## config.mk

```make
export PLATFORM = asap7
export DESIGN_NAME = hazard_control_unit
export DESIGN_NICKNAME = d
export VERILOG_FILES = /design/src/rtl/hazard_control_unit.sv
export SDC_FILE = /design/constraint.sdc
export NUM_CORES = 1
export LEC_CHECK = 0
export BUFFER_PORTS_ARGS = -buffer_cell BUFx2_ASAP7_75t_R
export CORE_MARGIN = 0.75
export CORE_UTILIZATION = 40
export CORNER = BC
export CTS_CLUSTER_SIZE = 25
export DETAILED_ROUTE_END_ITERATION = 10
export PLACE_DENSITY_LB_ADDON = 0.2
export SYNTH_ARGS = -nofsm -noshare
export SYNTH_HDL_FRONTEND = slang
export SYNTH_SLANG_ARGS = --single-unit
```

## constraint.sdc

```tcl
# times in ps, capacitances in fF
create_clock -name Clk -period 440 [get_ports Clk]
set_input_delay 110 -clock Clk [delete_from_list [all_inputs] [get_ports Clk]]
set_output_delay 110 -clock Clk [all_outputs]
set_load 2 [all_outputs]
```

## src/rtl/hazard_control_unit.sv

```systemverilog
// Hazard detection for a 5-stage MIPS-style pipeline: load-use and
// branch-operand stalls, HI/LO interlock against a multi-cycle mult/div
// unit, control-flow flushes, and stall/flush event counters.
module hazard_control_unit #(
  parameter int unsigned MULDIV_CYCLES = 4
) (
  input  logic        Clk,
  input  logic        Reset,
  input  logic [4:0]  ID_RegRs,
  input  logic [4:0]  ID_RegRt,
  input  logic        ID_UsesRs,
  input  logic        ID_UsesRt,
  input  logic        ID_IsBranch,
  input  logic        ID_IsMulDiv,
  input  logic        ID_UsesHiLo,
  input  logic        BranchTaken,
  input  logic        Jump,
  input  logic        EX_RegWrite,
  input  logic        EX_MemRead,
  input  logic [4:0]  EX_Rd,
  input  logic        MEM_MemRead,
  input  logic [4:0]  MEM_Rd,
  output logic        PCWrite,
  output logic        IF_ID_Write,
  output logic        IF_ID_Flush,
  output logic        ID_EX_Bubble,
  output logic        MulDivBusy,
  output logic [31:0] StallCount,
  output logic [31:0] FlushCount
);

  localparam int unsigned CntW   = 4;
  localparam int unsigned CountW = 32;
  localparam logic [CntW-1:0] CntLoad = CntW'(MULDIV_CYCLES);

  typedef enum logic {IDLE, BUSY} mdState_t;

  mdState_t        mdState;
  logic [CntW-1:0] cnt;

  logic exHit;
  logic memHit;
  logic loadUseStall;
  logic branchStall;
  logic hiLoStall;
  logic stall;

  // Source-register match against a producer; r0 never matches
  assign exHit  = (EX_Rd != 5'd0) &&
                  ((ID_UsesRs && (ID_RegRs == EX_Rd)) ||
                   (ID_UsesRt && (ID_RegRt == EX_Rd)));
  assign memHit = (MEM_Rd != 5'd0) &&
                  ((ID_UsesRs && (ID_RegRs == MEM_Rd)) ||
                   (ID_UsesRt && (ID_RegRt == MEM_Rd)));

  // A load reaching a branch stalls twice: once in EX, once in MEM
  assign loadUseStall = EX_MemRead && exHit;
  assign branchStall  = ID_IsBranch &&
                        ((EX_RegWrite && exHit) || (MEM_MemRead && memHit));
  assign hiLoStall    = MulDivBusy && ID_UsesHiLo;
  assign stall        = loadUseStall || branchStall || hiLoStall;

  // Zero-latency pipeline control; a stalled branch has no valid outcome yet
  always_comb begin
    PCWrite      = 1'b1;
    IF_ID_Write  = 1'b1;
    ID_EX_Bubble = 1'b0;
    IF_ID_Flush  = 1'b0;
    if (stall) begin
      PCWrite      = 1'b0;
      IF_ID_Write  = 1'b0;
      ID_EX_Bubble = 1'b1;
    end else if (Jump || (ID_IsBranch && BranchTaken)) begin
      IF_ID_Flush = 1'b1;
    end
  end

  // Mult/div occupancy FSM; busy lasts exactly MULDIV_CYCLES cycles
  always_ff @(posedge Clk) begin
    if (Reset) begin
      mdState    <= IDLE;
      cnt        <= '0;
      MulDivBusy <= 1'b0;
    end else begin
      case (mdState)
        IDLE: begin
          if (ID_IsMulDiv && !stall) begin
            mdState    <= BUSY;
            cnt        <= CntLoad;
            MulDivBusy <= 1'b1;
          end
        end
        BUSY: begin
          if (cnt == CntW'(1)) begin
            mdState    <= IDLE;
            cnt        <= '0;
            MulDivBusy <= 1'b0;
          end else begin
            cnt <= cnt - CntW'(1);
          end
        end
        default: begin
          mdState    <= IDLE;
          cnt        <= '0;
          MulDivBusy <= 1'b0;
        end
      endcase
    end
  end

  // Free-running event counters, wrapping modulo 2^32
  always_ff @(posedge Clk) begin
    if (Reset) begin
      StallCount <= '0;
      FlushCount <= '0;
    end else begin
      StallCount <= StallCount + CountW'(stall);
      FlushCount <= FlushCount + CountW'(IF_ID_Flush);
    end
  end

endmodule

```

======== Yosys cells after proc, flatten, opt, wreduce, memory -nomap -nowiden ========
Cells that the tools add are included.
W data, S select, Z words.
word-level totals
  flip-flop bits (word level) ............. 70
  input port bits ......................... 32
  output and inout port bits .............. 69
  word-level logic and storage cells ...... 52
cells by class
  add/subtract/negate cells ............... 3
  eq/ne operators ......................... 7
  mux-type cells .......................... 13
  bitwise operators ....................... 1
  reductions and logical operators ........ 23
operators with widths
  kind                   number
  $add A32 B1 Y32        2
  $eq A5 B5 Y1           4
  $logic_and A1 B1 Y1    13
  $reduce_bool A5 Y1     2
  $mux W1                8
  $mux W4                2
  $pmux W4 S2            1
  $logic_or A1 B1 Y1     6
  $eq A4 B1 Y1 const B   1
  $pmux W1 S2            2
  $sub A4 B1 Y4 const B  1
  $ne A2 B1 Y1 const B   1
  $ne A2 B2 Y1 const B   1
  $reduce_and A2 Y1      1
  $logic_not A1 Y1       1
  $not A1 Y1             1

======== Longest topological paths before layout ========
Gate-level depths: netlist of run 1.
  depth after elaboration ................. 13
  mapped depth ............................ 9

======== Worst setup path after synthesis of run 1 ========
OpenSTA, ideal clock, no wires.
  path type ............................... input-to-output
  start ................................... input ID_RegRs[0]
  end ..................................... output PCWrite
  arrival ................................. 265.1 ps
  data required time ...................... 330.0 ps
  setup slack ............................. 64.9 ps
  cell stages on the path ................. 7
  path buffers ............................ 2
  path through ............................ INVx1 -> OA222x2 -> AND5x1 -> OAI21x1 -> AND2x2 -> BUFx3 -> BUFx2
on the way
  cells in the longest elaborated chain, start to end .. 10
  elaborated cells between the ends (all ways) .. 16
RTL lines
  what                                    RTL line  RTL
  from (decl)                             9         input logic [4:0] ID_RegRs,
  $eq A5 B5 Y1 (on tied branches)         50, 53
  $logic_and A1 B1 Y1 (on tied branches)  50, 53
  $logic_or A1 B1 Y1 (on tied branches)   50, 53
  $logic_and A1 B1 Y1 (on tied branches)  49, 52
  $logic_and A1 B1 Y1                     59        ((EX_RegWrite && exHit) || (MEM_MemRead && memHit));
  $logic_or A1 B1 Y1                      59
  $logic_and A1 B1 Y1                     58        assign branchStall = ID_IsBranch &&
  $logic_or A1 B1 Y1 * (2 in a row)       61        assign stall = loadUseStall || branchStall || hiLoStall;
  $mux W1 *                               --
  to (decl)                               23        output logic PCWrite,
Mark *: on every way between the ends. The rest lies on a longest branch, timed or not.

======== Worst setup path after layout of run 1 ========
  start ................................... input ID_RegRs[0]
  end ..................................... output ID_EX_Bubble
on the way
  cells in the longest elaborated chain, start to end .. 10
  elaborated cells between the ends (all ways) .. 16
RTL lines
  what                                    RTL line  RTL
  $eq A5 B5 Y1 (on tied branches)         50, 53
  $logic_and A1 B1 Y1 (on tied branches)  50, 53
  $logic_or A1 B1 Y1 (on tied branches)   50, 53
  $logic_and A1 B1 Y1 (on tied branches)  49, 52
  $logic_and A1 B1 Y1                     59
  $logic_or A1 B1 Y1                      59
  $logic_and A1 B1 Y1                     58
  $logic_or A1 B1 Y1 * (2 in a row)       61
  $mux W1 *                               69        if (stall) begin
  to (decl)                               26        output logic ID_EX_Bubble,
Marks and branches as above.

==> results of run 1 <==
[synthesized netlist by cell type, types with 13 or more instances]
library cell | instances | area (µm²)
OR4x1 | 22 | 2.25
AOI211x1 | 14 | 2.45
DFFHQNx1 | 70 | 20.4
BUFx2 | 14 | 1.02
INVx1 | 84 | 3.67
OAI21x1 | 30 | 3.50
XNOR2x2 | 23 | 3.69
NOR2x1 | 17 | 1.49
OR3x1 | 53 | 4.64
OR5x1 | 13 | 1.52
AND2x2 | 16 | 1.40
AND4x1 | 17 | 1.74
OR2x2 | 24 | 2.10
AND3x1 | 25 | 2.19
[metrics by stage]
stage	cell area (µm²)	hold WS (ps)	std cells
after floorplan	61.6	41.6	499
after global placement	69.6	44.2	670
after detailed placement	69.6	44.2	670
after CTS	71.9	45.1	686
after global routing	71.9	46.4	686
final	71.9	44.3	686
[where the power goes]
group	total, mW	internal [mW]	switching (mW)
Sequential	0.248	0.245	0.00380
Combinational	0.0583	0.0291	0.0292
Clock	0.222	0.136	0.0868
Total	0.529	0.409	0.120
[state kept, by name, indices dropped and copies added (netlist names)]
name,flops
FlushCount,32
MulDivBusy,1
StallCount,32
cnt,4
mdState,1
[cells by family (layout without fill, tap and decap cells)]
| group | count (synthesis) | in the layout | share of synthesized area, % |
|---|---|---|---|
| flops | 70 | 70 | 33.1 |
| compound gates | 80 | 80 | 16.8 |
| xor+xnor | 30 | 30 | 7.97 |
| buf+inv | 108 | 205 | 9.80 |
| simple gates | 211 | 211 | 32.3 |
[metal layers]
| layer | wire length [µm] | part of all wire, % | vias up |
|---|---|---|---|
| M7 | 0 | 0 | - |
| M6 | 0 | 0 | 0 |
| M5 | 43 | 3.4 | 0 |
| M4 | 115 | 9.1 | 57 |
| M3 | 594 | 47 | 256 |
| M2 | 508 | 40 | 2509 |
| M1 | - | - | 1910 |
[layout make-up]
class	instances	area [µm²]	share of cell area (%)
flip-flops and latches	70	20.4	28.4
clock buffers	16	2.32	3.22
multi-input cells	321	35.2	48.9
inverters	84	3.67	5.11
repair buffers	105	7.73	10.7
well taps	90	2.62	3.65
[how the worst min path moves through the flow]
stage | endpoint | slack, ps | cells after the start
final | FlushCount[9] | 44 | 1
after global placement | StallCount[8] | 44 | 1
after CTS | FlushCount[9] | 45 | 1
after floorplan | StallCount[8] | 42 | 1
after global routing | FlushCount[9] | 46 | 1
after detailed placement | FlushCount[9] | 44 | 1
==> impl_results.html, run 1 <==
<table>
<tr><th>Metric</th><th>Value</th></tr>
<tr><th colspan="2">STA</th></tr>
<tr><td>Tcrit/Tclk final</td><td>85.3%</td></tr>
<tr><td>Total Neg Setup Slack</td><td>0 ps</td></tr>
<tr><td>Final worst path period need</td><td>376 ps</td></tr>
<tr><td>Post-Route Skew</td><td>3.06 ps</td></tr>
<tr><td>Worst-case headroom to the max-slew limit</td><td>63.0%</td></tr>
<tr><td>Timing-limited maximum frequency</td><td>2660 MHz</td></tr>
<tr><td>Fin worst setup slack</td><td>64.5 ps</td></tr>
<tr><td>Final count of hold timing violations</td><td>0</td></tr>
<tr><td>Worst-margin pin slew</td><td>118 ps</td></tr>
<tr><td>Final Setup Violations</td><td>0</td></tr>
<tr><td>Final Max Slew Viols</td><td>0</td></tr>
<tr><td>RSZ-0062 raised after global routing</td><td>no</td></tr>
<tr><th colspan="2">Floorplan</th></tr>
<tr><td>Horizontal die dimension</td><td>13.9 µm</td></tr>
<tr><td>Core Area</td><td>150 µm²</td></tr>
<tr><td>Initial core utilization</td><td>41.0%</td></tr>
<tr><td>Floorplan row count</td><td>45</td></tr>
<tr><td>Die Ht</td><td>13.9 µm</td></tr>
<tr><td>DIE AREA</td><td>194 µm²</td></tr>
<tr><td>Io pins</td><td>101</td></tr>
<tr><th colspan="2">Setup path</th></tr>
<tr><td>Worst Path Arrival</td><td>266 ps</td></tr>
<tr><td>Number of gates on the worst path with buffers counted</td><td>8</td></tr>
<tr><td>Largest fanout on the critical path</td><td>10</td></tr>
<tr><td>Critical path's slowest cell</td><td>AND5x1</td></tr>
<tr><td>Endpoint required time on the critical path</td><td>330 ps</td></tr>
<tr><td>Worst setup path end</td><td>ID_EX_Bubble</td></tr>
<tr><td>Buffers &amp; Inverters on Critical Path</td><td>4</td></tr>
<tr><td>Critical Path Sink Type</td><td>primary output</td></tr>
<tr><td>Setup crit start kind</td><td>input pin</td></tr>
<tr><td>Critical R2R Launch</td><td>StallCount[4]</td></tr>
<tr><td>Timing startpoint of the critical path</td><td>ID_RegRs[0]</td></tr>
<tr><td>Reg2Reg Capture Point</td><td>StallCount[20]</td></tr>
<tr><td>Flop-to-flop setup slack</td><td>178 ps</td></tr>
<tr><td>Kind of cell adding the most delay to the critical path</td><td>simple AND/OR/NAND/NOR gates</td></tr>
<tr><td>Critical path cell sequence</td><td>BUFx2 &gt; INVx1 &gt; OA222x2 &gt; AND5x1 &gt; OAI21x1 &gt; AND2x2 &gt; INVx1 &gt; BUFx2</td></tr>
<tr><td>Number of cells on the worst reg-to-reg path</td><td>6</td></tr>
<tr><td>Crit-path max cell delay</td><td>32 ps</td></tr>
<tr><td>Critical path class</td><td>input pin to primary output</td></tr>
<tr><th colspan="2">Final layout</th></tr>
<tr><td>Post-layout util</td><td>47.9%</td></tr>
<tr><td>Top library cells by usage in the layout, fill and taps aside</td><td>102 x BUFx2, 84 x INVx1, 70 x DFFHQNx1</td></tr>
<tr><td>Most common cell after layout, fill and taps aside</td><td>BUFx2</td></tr>
<tr><td>Antenna diode count</td><td>0</td></tr>
<tr><td>Fraction of final layout cells sized beyond drive strength 1</td><td>35.6%</td></tr>
<tr><td># fillers</td><td>818</td></tr>
<tr><td>Relative area change from synthesis to final layout</td><td>16.7%</td></tr>
<tr><td>Post-layout net count</td><td>623</td></tr>
<tr><th colspan="2">Route</th></tr>
<tr><td>First-iteration detailed-routing DRC count</td><td>103</td></tr>
<tr><td>Drt drc</td><td>0</td></tr>
<tr><td>Total Routed Length</td><td>1.26 mm</td></tr>
<tr><td>Wire length per cell</td><td>1.84 µm</td></tr>
<tr><td>Number of iterations in the first detailed-routing pass</td><td>3</td></tr>
<tr><td>Post-detailed-route count of antenna-violating nets</td><td>0</td></tr>
<tr><td>Via count</td><td>4,732</td></tr>
<tr><td>Via density per instance</td><td>6.90</td></tr>
<tr><th colspan="2">CTS</th></tr>
<tr><td>Number of resized instances in the post-cts repair step</td><td>0</td></tr>
<tr><td>Clock tree from TritonCTS</td><td>done</td></tr>
<tr><td>TritonCTS sink count</td><td>70</td></tr>
<tr><td>Insertion delay to the later sink of the worst-skew pair</td><td>47 ps</td></tr>
<tr><td>Number of levels in the clock H-tree</td><td>3</td></tr>
<tr><td>Clock Pin Slew Worst Setup and Hold Paths</td><td>17 ps</td></tr>
<tr><td>Clk buf depth</td><td>2</td></tr>
<tr><td>Total clock buffers created by CTS</td><td>9</td></tr>
<tr><td>Post-CTS Hold Buffers</td><td>0</td></tr>
<tr><td>Post-CTS Repair Setup Buffers</td><td>0</td></tr>
<tr><td>Clock root buffer</td><td>BUFx4</td></tr>
<tr><th colspan="2">Yosys</th></tr>
<tr><td>Synthesized area per cell</td><td>0.123 µm²</td></tr>
<tr><td>Synth Instances</td><td>499</td></tr>
<tr><td>Synth Register Bits</td><td>70</td></tr>
<tr><td>Post-synthesis sequential area ratio</td><td>33.1%</td></tr>
<tr><td>Cell Area, Synth</td><td>61.6 µm²</td></tr>
<tr><td>Dominant register cell in the synthesized netlist</td><td>DFFHQNx1</td></tr>
<tr><td>Asr flop ratio synth</td><td>0%</td></tr>
<tr><td>Number of distinct library cells after synthesis</td><td>33</td></tr>
<tr><td>Number of warnings issued by yosys</td><td>1</td></tr>
<tr><td>Syn Nets</td><td>531</td></tr>
<tr><th colspan="2">Min path</th></tr>
<tr><td>Worst min-delay path category</td><td>register to register</td></tr>
<tr><td>Hold Path Origin</td><td>FlushCount[9]</td></tr>
<tr><th colspan="2">Place</th></tr>
<tr><td>Post-Place Worst Slack</td><td>64.2 ps</td></tr>
<tr><td>Gpl congestion</td><td>0.558</td></tr>
<tr><td>Detailed-placement wirelength estimate</td><td>958 µm</td></tr>
<tr><td>IO Port Bufs</td><td>100</td></tr>
<tr><th colspan="2">Power</th></tr>
<tr><td>Tot Pwr</td><td>0.529 mW</td></tr>
<tr><td>Cell leakage power</td><td>44.7 nW</td></tr>
<tr><td>Peak supply drop</td><td>0.00209 V</td></tr>
<tr><td>Power per unit of standard cell area</td><td>7360 nW/µm²</td></tr>
<tr><th colspan="2">Status</th></tr>
<tr><td>Result of the run</td><td>complete, no violations</td></tr>
<tr><th colspan="2">Global routing</th></tr>
<tr><td>M3 global-route usage</td><td>15.5%</td></tr>
<tr><td>M2 Resource Use GR</td><td>18.3%</td></tr>
<tr><td>Global-route wire length before repair</td><td>2.05 mm</td></tr>
<tr><td>Via count of the first global-routing pass</td><td>4,479</td></tr>
<tr><td>Global routing's busiest layer</td><td>M2</td></tr>
<tr><td>Maximum number of pins on one net before global-route repair</td><td>33</td></tr>
<tr><td>M4 layer usage reported by global route</td><td>3.34%</td></tr>
<tr><td>Total overflow reported by the global router</td><td>0</td></tr>
<tr><td>Total Routing Usage GR</td><td>8.18%</td></tr>
<tr><th colspan="2">Flow run</th></tr>
<tr><td>Max-cap viol count</td><td>0</td></tr>
</table>
Note: power is estimated with default switching activity, not from simulation.
==> run 2, diff against run 1 <==
--- a/config.mk
+++ b/config.mk
@@ -11,7 +11,9 @@
 export CORNER = BC
 export CTS_CLUSTER_SIZE = 25
 export DETAILED_ROUTE_END_ITERATION = 10
+export MAX_ROUTING_LAYER = M5
 export PLACE_DENSITY_LB_ADDON = 0.2
+export SLEW_MARGIN = 20
 export SYNTH_ARGS = -nofsm -noshare
 export SYNTH_HDL_FRONTEND = slang
 export SYNTH_SLANG_ARGS = --single-unit
==> impl_results.html, run 2 (synthesis results as in run 1) <==
<table>
<tr><th>Metric</th><th>Value</th></tr>
<tr><th colspan="2">Floorplan</th></tr>
<tr><td>Die Ht</td><td>13.9 µm</td></tr>
<tr><td>Floorplan row count</td><td>45</td></tr>
<tr><td>Core Area</td><td>150 µm²</td></tr>
<tr><td>Horizontal die dimension</td><td>13.9 µm</td></tr>
<tr><td>Initial core utilization</td><td>41.0%</td></tr>
<tr><td>DIE AREA</td><td>194 µm²</td></tr>
<tr><td>Io pins</td><td>101</td></tr>
<tr><th colspan="2">Min path</th></tr>
<tr><td>WHS Path Cells</td><td>1</td></tr>
<tr><td>Hold Path Origin</td><td>FlushCount[9]</td></tr>
<tr><td>Worst min-delay path endpoint</td><td>FlushCount[9]</td></tr>
<tr><td>Worst min-delay path category</td><td>register to register</td></tr>
<tr><th colspan="2">CTS</th></tr>
<tr><td>Clock tree from TritonCTS</td><td>done</td></tr>
<tr><td>Clock root buffer</td><td>BUFx4</td></tr>
<tr><td>TritonCTS sink count</td><td>70</td></tr>
<tr><td>Clock Pin Slew Worst Setup and Hold Paths</td><td>17 ps</td></tr>
<tr><td>Insertion delay to the later sink of the worst-skew pair</td><td>47 ps</td></tr>
<tr><td>Clk buf depth</td><td>2</td></tr>
<tr><td>Number of levels in the clock H-tree</td><td>3</td></tr>
<tr><td>Post-CTS Repair Setup Buffers</td><td>0</td></tr>
<tr><td>Total clock buffers created by CTS</td><td>9</td></tr>
<tr><td>Post-CTS Hold Buffers</td><td>0</td></tr>
<tr><td>Number of resized instances in the post-cts repair step</td><td>0</td></tr>
<tr><th colspan="2">Route</th></tr>
<tr><td>Via density per instance</td><td>6.82</td></tr>
<tr><td>Wire length per cell</td><td>1.86 µm</td></tr>
<tr><td>Post-detailed-route count of antenna-violating nets</td><td>0</td></tr>
<tr><td>Number of iterations in the first detailed-routing pass</td><td>4</td></tr>
<tr><td>Drt drc</td><td>0</td></tr>
<tr><td>First-iteration detailed-routing DRC count</td><td>86</td></tr>
<tr><td>Via count</td><td>4,680</td></tr>
<tr><td>Total Routed Length</td><td>1.28 mm</td></tr>
<tr><th colspan="2">Power</th></tr>
<tr><td>Net load switching power</td><td>0.121 mW</td></tr>
<tr><td>Cell leakage power</td><td>44.5 nW</td></tr>
<tr><td>Combinational share of power</td><td>11.3%</td></tr>
<tr><td>Fraction of power spent switching nets</td><td>23.5%</td></tr>
<tr><td>Tot Pwr</td><td>0.516 mW</td></tr>
<tr><td>Pint</td><td>0.395 mW</td></tr>
<tr><td>Power per unit of standard cell area</td><td>7190 nW/µm²</td></tr>
<tr><td>Part of the power in registers</td><td>48.1%</td></tr>
<tr><td>Peak supply drop</td><td>0.00210 V</td></tr>
<tr><td>Power share of the clock group</td><td>40.5%</td></tr>
<tr><th colspan="2">Flow run</th></tr>
<tr><td>Max-cap viol count</td><td>0</td></tr>
<tr><th colspan="2">Place</th></tr>
<tr><td>IO Port Bufs</td><td>100</td></tr>
<tr><td>DP Cell Count</td><td>670</td></tr>
<tr><td>Gpl congestion</td><td>0.606</td></tr>
<tr><td>Detailed-placement wirelength estimate</td><td>963 µm</td></tr>
<tr><td>Post-Place Worst Slack</td><td>65.0 ps</td></tr>
<tr><th colspan="2">Global routing</th></tr>
<tr><td>Maximum number of pins on one net before global-route repair</td><td>33</td></tr>
<tr><td>Via count of the first global-routing pass</td><td>4,504</td></tr>
<tr><td>Global-route wire length before repair</td><td>2.07 mm</td></tr>
<tr><td>M3 global-route usage</td><td>15.7%</td></tr>
<tr><td>Total overflow reported by the global router</td><td>0</td></tr>
<tr><td>Global routing's busiest layer</td><td>M2</td></tr>
<tr><td>M2 Resource Use GR</td><td>18.8%</td></tr>
<tr><td>Total Routing Usage GR</td><td>10.8%</td></tr>
<tr><td>M4 layer usage reported by global route</td><td>3.15%</td></tr>
<tr><th colspan="2">Setup path</th></tr>
<tr><td>Setup crit start kind</td><td>input pin</td></tr>
<tr><td>Number of cells on the worst reg-to-reg path</td><td>6</td></tr>
<tr><td>Crit-path max cell delay</td><td>30 ps</td></tr>
<tr><td>Critical path cell sequence</td><td>BUFx2 &gt; XNOR2x2 &gt; AND4x1 &gt; AO32x1 &gt; AOI22x1 &gt; AND2x2 &gt; INVx1 &gt; BUFx2</td></tr>
<tr><td>Flop-to-flop setup slack</td><td>176 ps</td></tr>
<tr><td>Worst Path Arrival</td><td>265 ps</td></tr>
<tr><td>Critical R2R Launch</td><td>StallCount[4]</td></tr>
<tr><td>Critical Path Sink Type</td><td>primary output</td></tr>
<tr><td>Endpoint required time on the critical path</td><td>330 ps</td></tr>
<tr><td>Reg2Reg Capture Point</td><td>StallCount[20]</td></tr>
<tr><td>Largest fanout on the critical path</td><td>10</td></tr>
<tr><td>Critical path class</td><td>input pin to primary output</td></tr>
<tr><td>Critical path's slowest cell</td><td>AOI22x1</td></tr>
<tr><td>Top cell by count, worst path</td><td>BUFx2</td></tr>
<tr><th colspan="2">STA</th></tr>
<tr><td>Worst-margin pin slew</td><td>119 ps</td></tr>
<tr><td>Final worst path period need</td><td>375 ps</td></tr>
<tr><td>Timing-limited maximum frequency</td><td>2670 MHz</td></tr>
<tr><td>Fin worst setup slack</td><td>65.2 ps</td></tr>
<tr><td>Post-Route Skew</td><td>2.79 ps</td></tr>
<tr><td>Final Setup Violations</td><td>0</td></tr>
<tr><td>Tcrit/Tclk final</td><td>85.2%</td></tr>
<tr><td>Total Neg Setup Slack</td><td>0 ps</td></tr>
<tr><td>Final Max Slew Viols</td><td>0</td></tr>
<tr><td>RSZ-0062 raised after global routing</td><td>no</td></tr>
<tr><td>Worst-case headroom to the max-slew limit</td><td>62.7%</td></tr>
<tr><td>Final count of hold timing violations</td><td>0</td></tr>
<tr><th colspan="2">Final layout</th></tr>
<tr><td>Largest registers ranked by flip-flop count</td><td>FlushCount: 32 flops, StallCount: 32 flops, cnt: 4 flops</td></tr>
<tr><td>Most common cell after layout, fill and taps aside</td><td>BUFx2</td></tr>
<tr><td>Fraction of final layout cells sized beyond drive strength 1</td><td>35.6%</td></tr>
<tr><td>Antenna diode count</td><td>0</td></tr>
<tr><td>Final cell count without fillers</td><td>686</td></tr>
<tr><td>Post-layout util</td><td>47.8%</td></tr>
<tr><td>Post-layout net count</td><td>623</td></tr>
<tr><td>Relative area change from synthesis to final layout</td><td>16.5%</td></tr>
<tr><td>Top library cells by usage in the layout, fill and taps aside</td><td>100 x BUFx2, 84 x INVx1, 70 x DFFHQNx1</td></tr>
<tr><th colspan="2">Status</th></tr>
<tr><td>Result of the run</td><td>complete, no violations</td></tr>
</table>
run 2: cell count changes in the layout (fill, tap and decap cells not counted):
cell | before | now
BUFx2 | 102 | 100
BUFx4f | 1 | 5
BUFx12 | 3 | 1
run 2: how the worst max path moves through the flow:
| stage | from | endpoint | slack, ps |
|---|---|---|---|
| detailed placement | ID_RegRs[0] | ID_EX_Bubble | 65 |
| global route | MEM_Rd[1] | ID_EX_Bubble | 59 |
| floorplan | ID_RegRs[0] | PCWrite | 65 |
| global placement | ID_RegRs[2] | ID_EX_Bubble | 66 |
| CTS | ID_RegRs[2] | ID_EX_Bubble | 65 |
| finish | ID_RegRs[2] | ID_EX_Bubble | 65 |
run 2: area by class of cell:
type | instances | area, µm²
inverter | 84 | 3.67
sequential | 70 | 20.4
tap | 90 | 2.62
timing repair buffer | 105 | 7.73
fill | 795 | 78.5
multi-input combinational | 321 | 35.2
clock buffer | 16 | 2.17
run 2: power by group through the flow:
stage          Clock, mW  Sequential, mW  Combinational (mW)
2_1_floorplan          0           0.257              0.0440
3_3_place_gp           0           0.257              0.0580
3_5_place_dp           0           0.257              0.0585
4_1_cts            0.211           0.248              0.0587
5_1_grt            0.219           0.249              0.0611
6_report           0.209           0.248              0.0584
run 2: layer usage:
metal / share of wire (%) / wire length, µm
M2: 41 / 529
M3: 47 / 604
M4: 7.8 / 100
M5: 3.2 / 41
M6: 0 / 0
M7: 0 / 0
run 2: critical path: cells and delay by family:
| kind | cells | cell delay (ps) |
|---|---|---|
| AO/OA/AOI/OAI | 2 | 54 |
| buffers and inverters | 3 | 35 |
| AND/OR/NAND/NOR | 2 | 38 |
| XOR/XNOR | 1 | 25 |
run 2: stage by stage:
step	hold slack (ps)	area, µm²
4_1_cts	45.0	71.8
2_1_floorplan	41.6	61.6
3_3_place_gp	44.2	69.6
5_1_grt	46.5	71.8
6_report	44.4	71.8
3_5_place_dp	44.2	69.6
==> run 3, diff against run 2 <==
--- a/config.mk
+++ b/config.mk
@@ -12,7 +12,7 @@
 export CTS_CLUSTER_SIZE = 25
 export DETAILED_ROUTE_END_ITERATION = 10
 export MAX_ROUTING_LAYER = M5
-export PLACE_DENSITY_LB_ADDON = 0.2
+export PLACE_DENSITY_LB_ADDON = 0.15
 export SLEW_MARGIN = 20
 export SYNTH_ARGS = -nofsm -noshare
 export SYNTH_HDL_FRONTEND = slang
==> impl_results.html, run 3 (synthesis results as in run 1) <==
<table>
<tr><th>Metric</th><th>Value</th></tr>
<tr><th colspan="2">Place</th></tr>
<tr><td>Detailed-placement wirelength estimate</td><td>983 µm</td></tr>
<tr><td>IO Port Bufs</td><td>100</td></tr>
<tr><td>Gpl congestion</td><td>0.602</td></tr>
<tr><td>DP Cell Count</td><td>670</td></tr>
<tr><th colspan="2">Global routing</th></tr>
<tr><td>Total overflow reported by the global router</td><td>0</td></tr>
<tr><td>Global-route wire length before repair</td><td>2.15 mm</td></tr>
<tr><td>Via count of the first global-routing pass</td><td>4,555</td></tr>
<tr><td>Total Routing Usage GR</td><td>11.1%</td></tr>
<tr><td>Maximum number of pins on one net before global-route repair</td><td>39</td></tr>
<tr><th colspan="2">Route</th></tr>
<tr><td>Number of iterations in the first detailed-routing pass</td><td>4</td></tr>
<tr><td>First-iteration detailed-routing DRC count</td><td>66</td></tr>
<tr><td>Via density per instance</td><td>6.89</td></tr>
<tr><td>Highest routing layer actually used</td><td>M5</td></tr>
<tr><td>Via count</td><td>4,724</td></tr>
<tr><td>Routed M4 length</td><td>90 µm</td></tr>
<tr><td>Routed length on M3</td><td>607 µm</td></tr>
<tr><td>Post-detailed-route count of antenna-violating nets</td><td>0</td></tr>
<tr><td>Wire length per cell</td><td>1.90 µm</td></tr>
<tr><td>Length of routed wiring on M2</td><td>559 µm</td></tr>
<tr><td>Drt drc</td><td>0</td></tr>
<tr><td>Total Routed Length</td><td>1.30 mm</td></tr>
<tr><th colspan="2">STA</th></tr>
<tr><td>Timing-limited maximum frequency</td><td>2650 MHz</td></tr>
<tr><td>Final worst path period need</td><td>377 ps</td></tr>
<tr><td>Total Neg Setup Slack</td><td>0 ps</td></tr>
<tr><td>Tcrit/Tclk final</td><td>85.8%</td></tr>
<tr><td>Final Max Slew Viols</td><td>0</td></tr>
<tr><td>RSZ-0062 raised after global routing</td><td>no</td></tr>
<tr><td>Final Setup Violations</td><td>0</td></tr>
<tr><td>Final count of hold timing violations</td><td>0</td></tr>
<tr><td>Post-Route Skew</td><td>3.79 ps</td></tr>
<tr><td>Worst-case headroom to the max-slew limit</td><td>63.8%</td></tr>
<tr><td>Worst-margin pin slew</td><td>116 ps</td></tr>
<tr><td>Post-Route Hold Slack</td><td>44.2 ps</td></tr>
<tr><th colspan="2">Final layout</th></tr>
<tr><td>Fraction of final layout cells sized beyond drive strength 1</td><td>35.6%</td></tr>
<tr><td>Relative area change from synthesis to final layout</td><td>16.0%</td></tr>
<tr><td>Antenna diode count</td><td>0</td></tr>
<tr><td>Post-layout util</td><td>47.6%</td></tr>
<tr><td>Largest registers ranked by flip-flop count</td><td>FlushCount: 32 flops, StallCount: 32 flops, cnt: 4 flops</td></tr>
<tr><td># fillers</td><td>860</td></tr>
<tr><td>Final cell count without fillers</td><td>686</td></tr>
<tr><td>Top library cells by usage in the layout, fill and taps aside</td><td>102 x BUFx2, 84 x INVx1, 70 x DFFHQNx1</td></tr>
<tr><td>Most common cell after layout, fill and taps aside</td><td>BUFx2</td></tr>
<tr><td>Post-layout net count</td><td>623</td></tr>
<tr><th colspan="2">Status</th></tr>
<tr><td>Result of the run</td><td>complete, no violations</td></tr>
<tr><th colspan="2">CTS</th></tr>
<tr><td>Clock root buffer</td><td>BUFx4</td></tr>
<tr><td>TritonCTS sink count</td><td>70</td></tr>
<tr><td>Post-CTS Hold Buffers</td><td>0</td></tr>
<tr><td>Clock tree from TritonCTS</td><td>done</td></tr>
<tr><td>Insertion delay to the later sink of the worst-skew pair</td><td>48 ps</td></tr>
<tr><td>Clk buf depth</td><td>2</td></tr>
<tr><td>Post-CTS Repair Setup Buffers</td><td>0</td></tr>
<tr><td>Clock Pin Slew Worst Setup and Hold Paths</td><td>16 ps</td></tr>
<tr><td>Number of levels in the clock H-tree</td><td>3</td></tr>
<tr><td>Total clock buffers created by CTS</td><td>9</td></tr>
<tr><td>Number of resized instances in the post-cts repair step</td><td>0</td></tr>
<tr><th colspan="2">Setup path</th></tr>
<tr><td>Critical Path Sink Type</td><td>primary output</td></tr>
<tr><td>Endpoint required time on the critical path</td><td>330 ps</td></tr>
<tr><td>Critical path class</td><td>input pin to primary output</td></tr>
<tr><td>Worst Path Arrival</td><td>267 ps</td></tr>
<tr><td>Setup crit start kind</td><td>input pin</td></tr>
<tr><td>Largest fanout on the critical path</td><td>10</td></tr>
<tr><th colspan="2">Flow run</th></tr>
<tr><td>Max-cap viol count</td><td>0</td></tr>
<tr><th colspan="2">Floorplan</th></tr>
<tr><td>Horizontal die dimension</td><td>13.9 µm</td></tr>
<tr><td>Io pins</td><td>101</td></tr>
<tr><td>Die Ht</td><td>13.9 µm</td></tr>
<tr><td>DIE AREA</td><td>194 µm²</td></tr>
<tr><td>Floorplan row count</td><td>45</td></tr>
<tr><td>Initial core utilization</td><td>41.0%</td></tr>
<tr><td>Core Area</td><td>150 µm²</td></tr>
<tr><th colspan="2">Power</th></tr>
<tr><td>Cell leakage power</td><td>44.2 nW</td></tr>
<tr><td>Power per unit of standard cell area</td><td>6900 nW/µm²</td></tr>
<tr><td>Peak supply drop</td><td>0.00169 V</td></tr>
<tr><th colspan="2">Min path</th></tr>
<tr><td>Worst min-delay path category</td><td>register to register</td></tr>
</table>
run 3: changes by cell type in the layout (fill, tap and decap cells not counted):
cell,before,now
BUFx12,1,2
INVx5,0,1
BUFx4f,5,2
BUFx2,100,102
BUFx24,1,0
run 3: power by group:
part	switching, mW	internal [mW]	total [mW]	leakage, nW
Combinational	0.0294	0.0291	0.0586	31.2
Clock	0.0890	0.0976	0.187	1.48
Sequential	0.00382	0.244	0.248	11.5
run 3: worst paths after layout:
kind         slack, ps     startpoint        endpoint  cells past startpoint
min                 44  FlushCount[9]   FlushCount[9]                      1
max reg2reg        176  StallCount[4]  StallCount[20]                      6
min reg2reg         44  FlushCount[9]   FlushCount[9]                      1
max                 63    ID_RegRs[0]    ID_EX_Bubble                      8
run 3: critical path, stage by stage:
cell,delay (ps)
BUFx2,13
INVx1,11
OA222x2,26
AND5x1,32
OAI21x1,23
AND2x2,28
INVx1,7
BUFx2,15
run 3: routing by layer:
layer / global-route usage [%] / up-vias
M1: - / 1910
M2: 19.9 / 2518
M3: 16.1 / 238
M4: 2.86 / 58
M5: 3.06 / 0
M6: - / 0
M7: - / -
run 3: layout make-up:
| cell class | instances | area [µm²] | share of cell area, % |
|---|---|---|---|
| clock buffer | 15 | 1.76 | 2.47 |
| clock inverter | 1 | 0.102 | 0.143 |
| sequential | 70 | 20.4 | 28.6 |
| multi-input combinational | 321 | 35.2 | 49.2 |
| timing repair buffer | 105 | 7.73 | 10.8 |
| inverter | 84 | 3.67 | 5.14 |
| tap | 90 | 2.62 | 3.67 |
run 3: through the flow:
stage / setup WS [ps] / instance area (µm²) / total power [mW]
2_1_floorplan: 64.9 / 61.6 / 0.301
3_3_place_gp: 65.9 / 69.6 / 0.315
3_5_place_dp: 62.6 / 69.6 / 0.316
4_1_cts: 62.4 / 71.5 / 0.496
5_1_grt: 57.2 / 71.5 / 0.506
6_report: 62.6 / 71.5 / 0.493
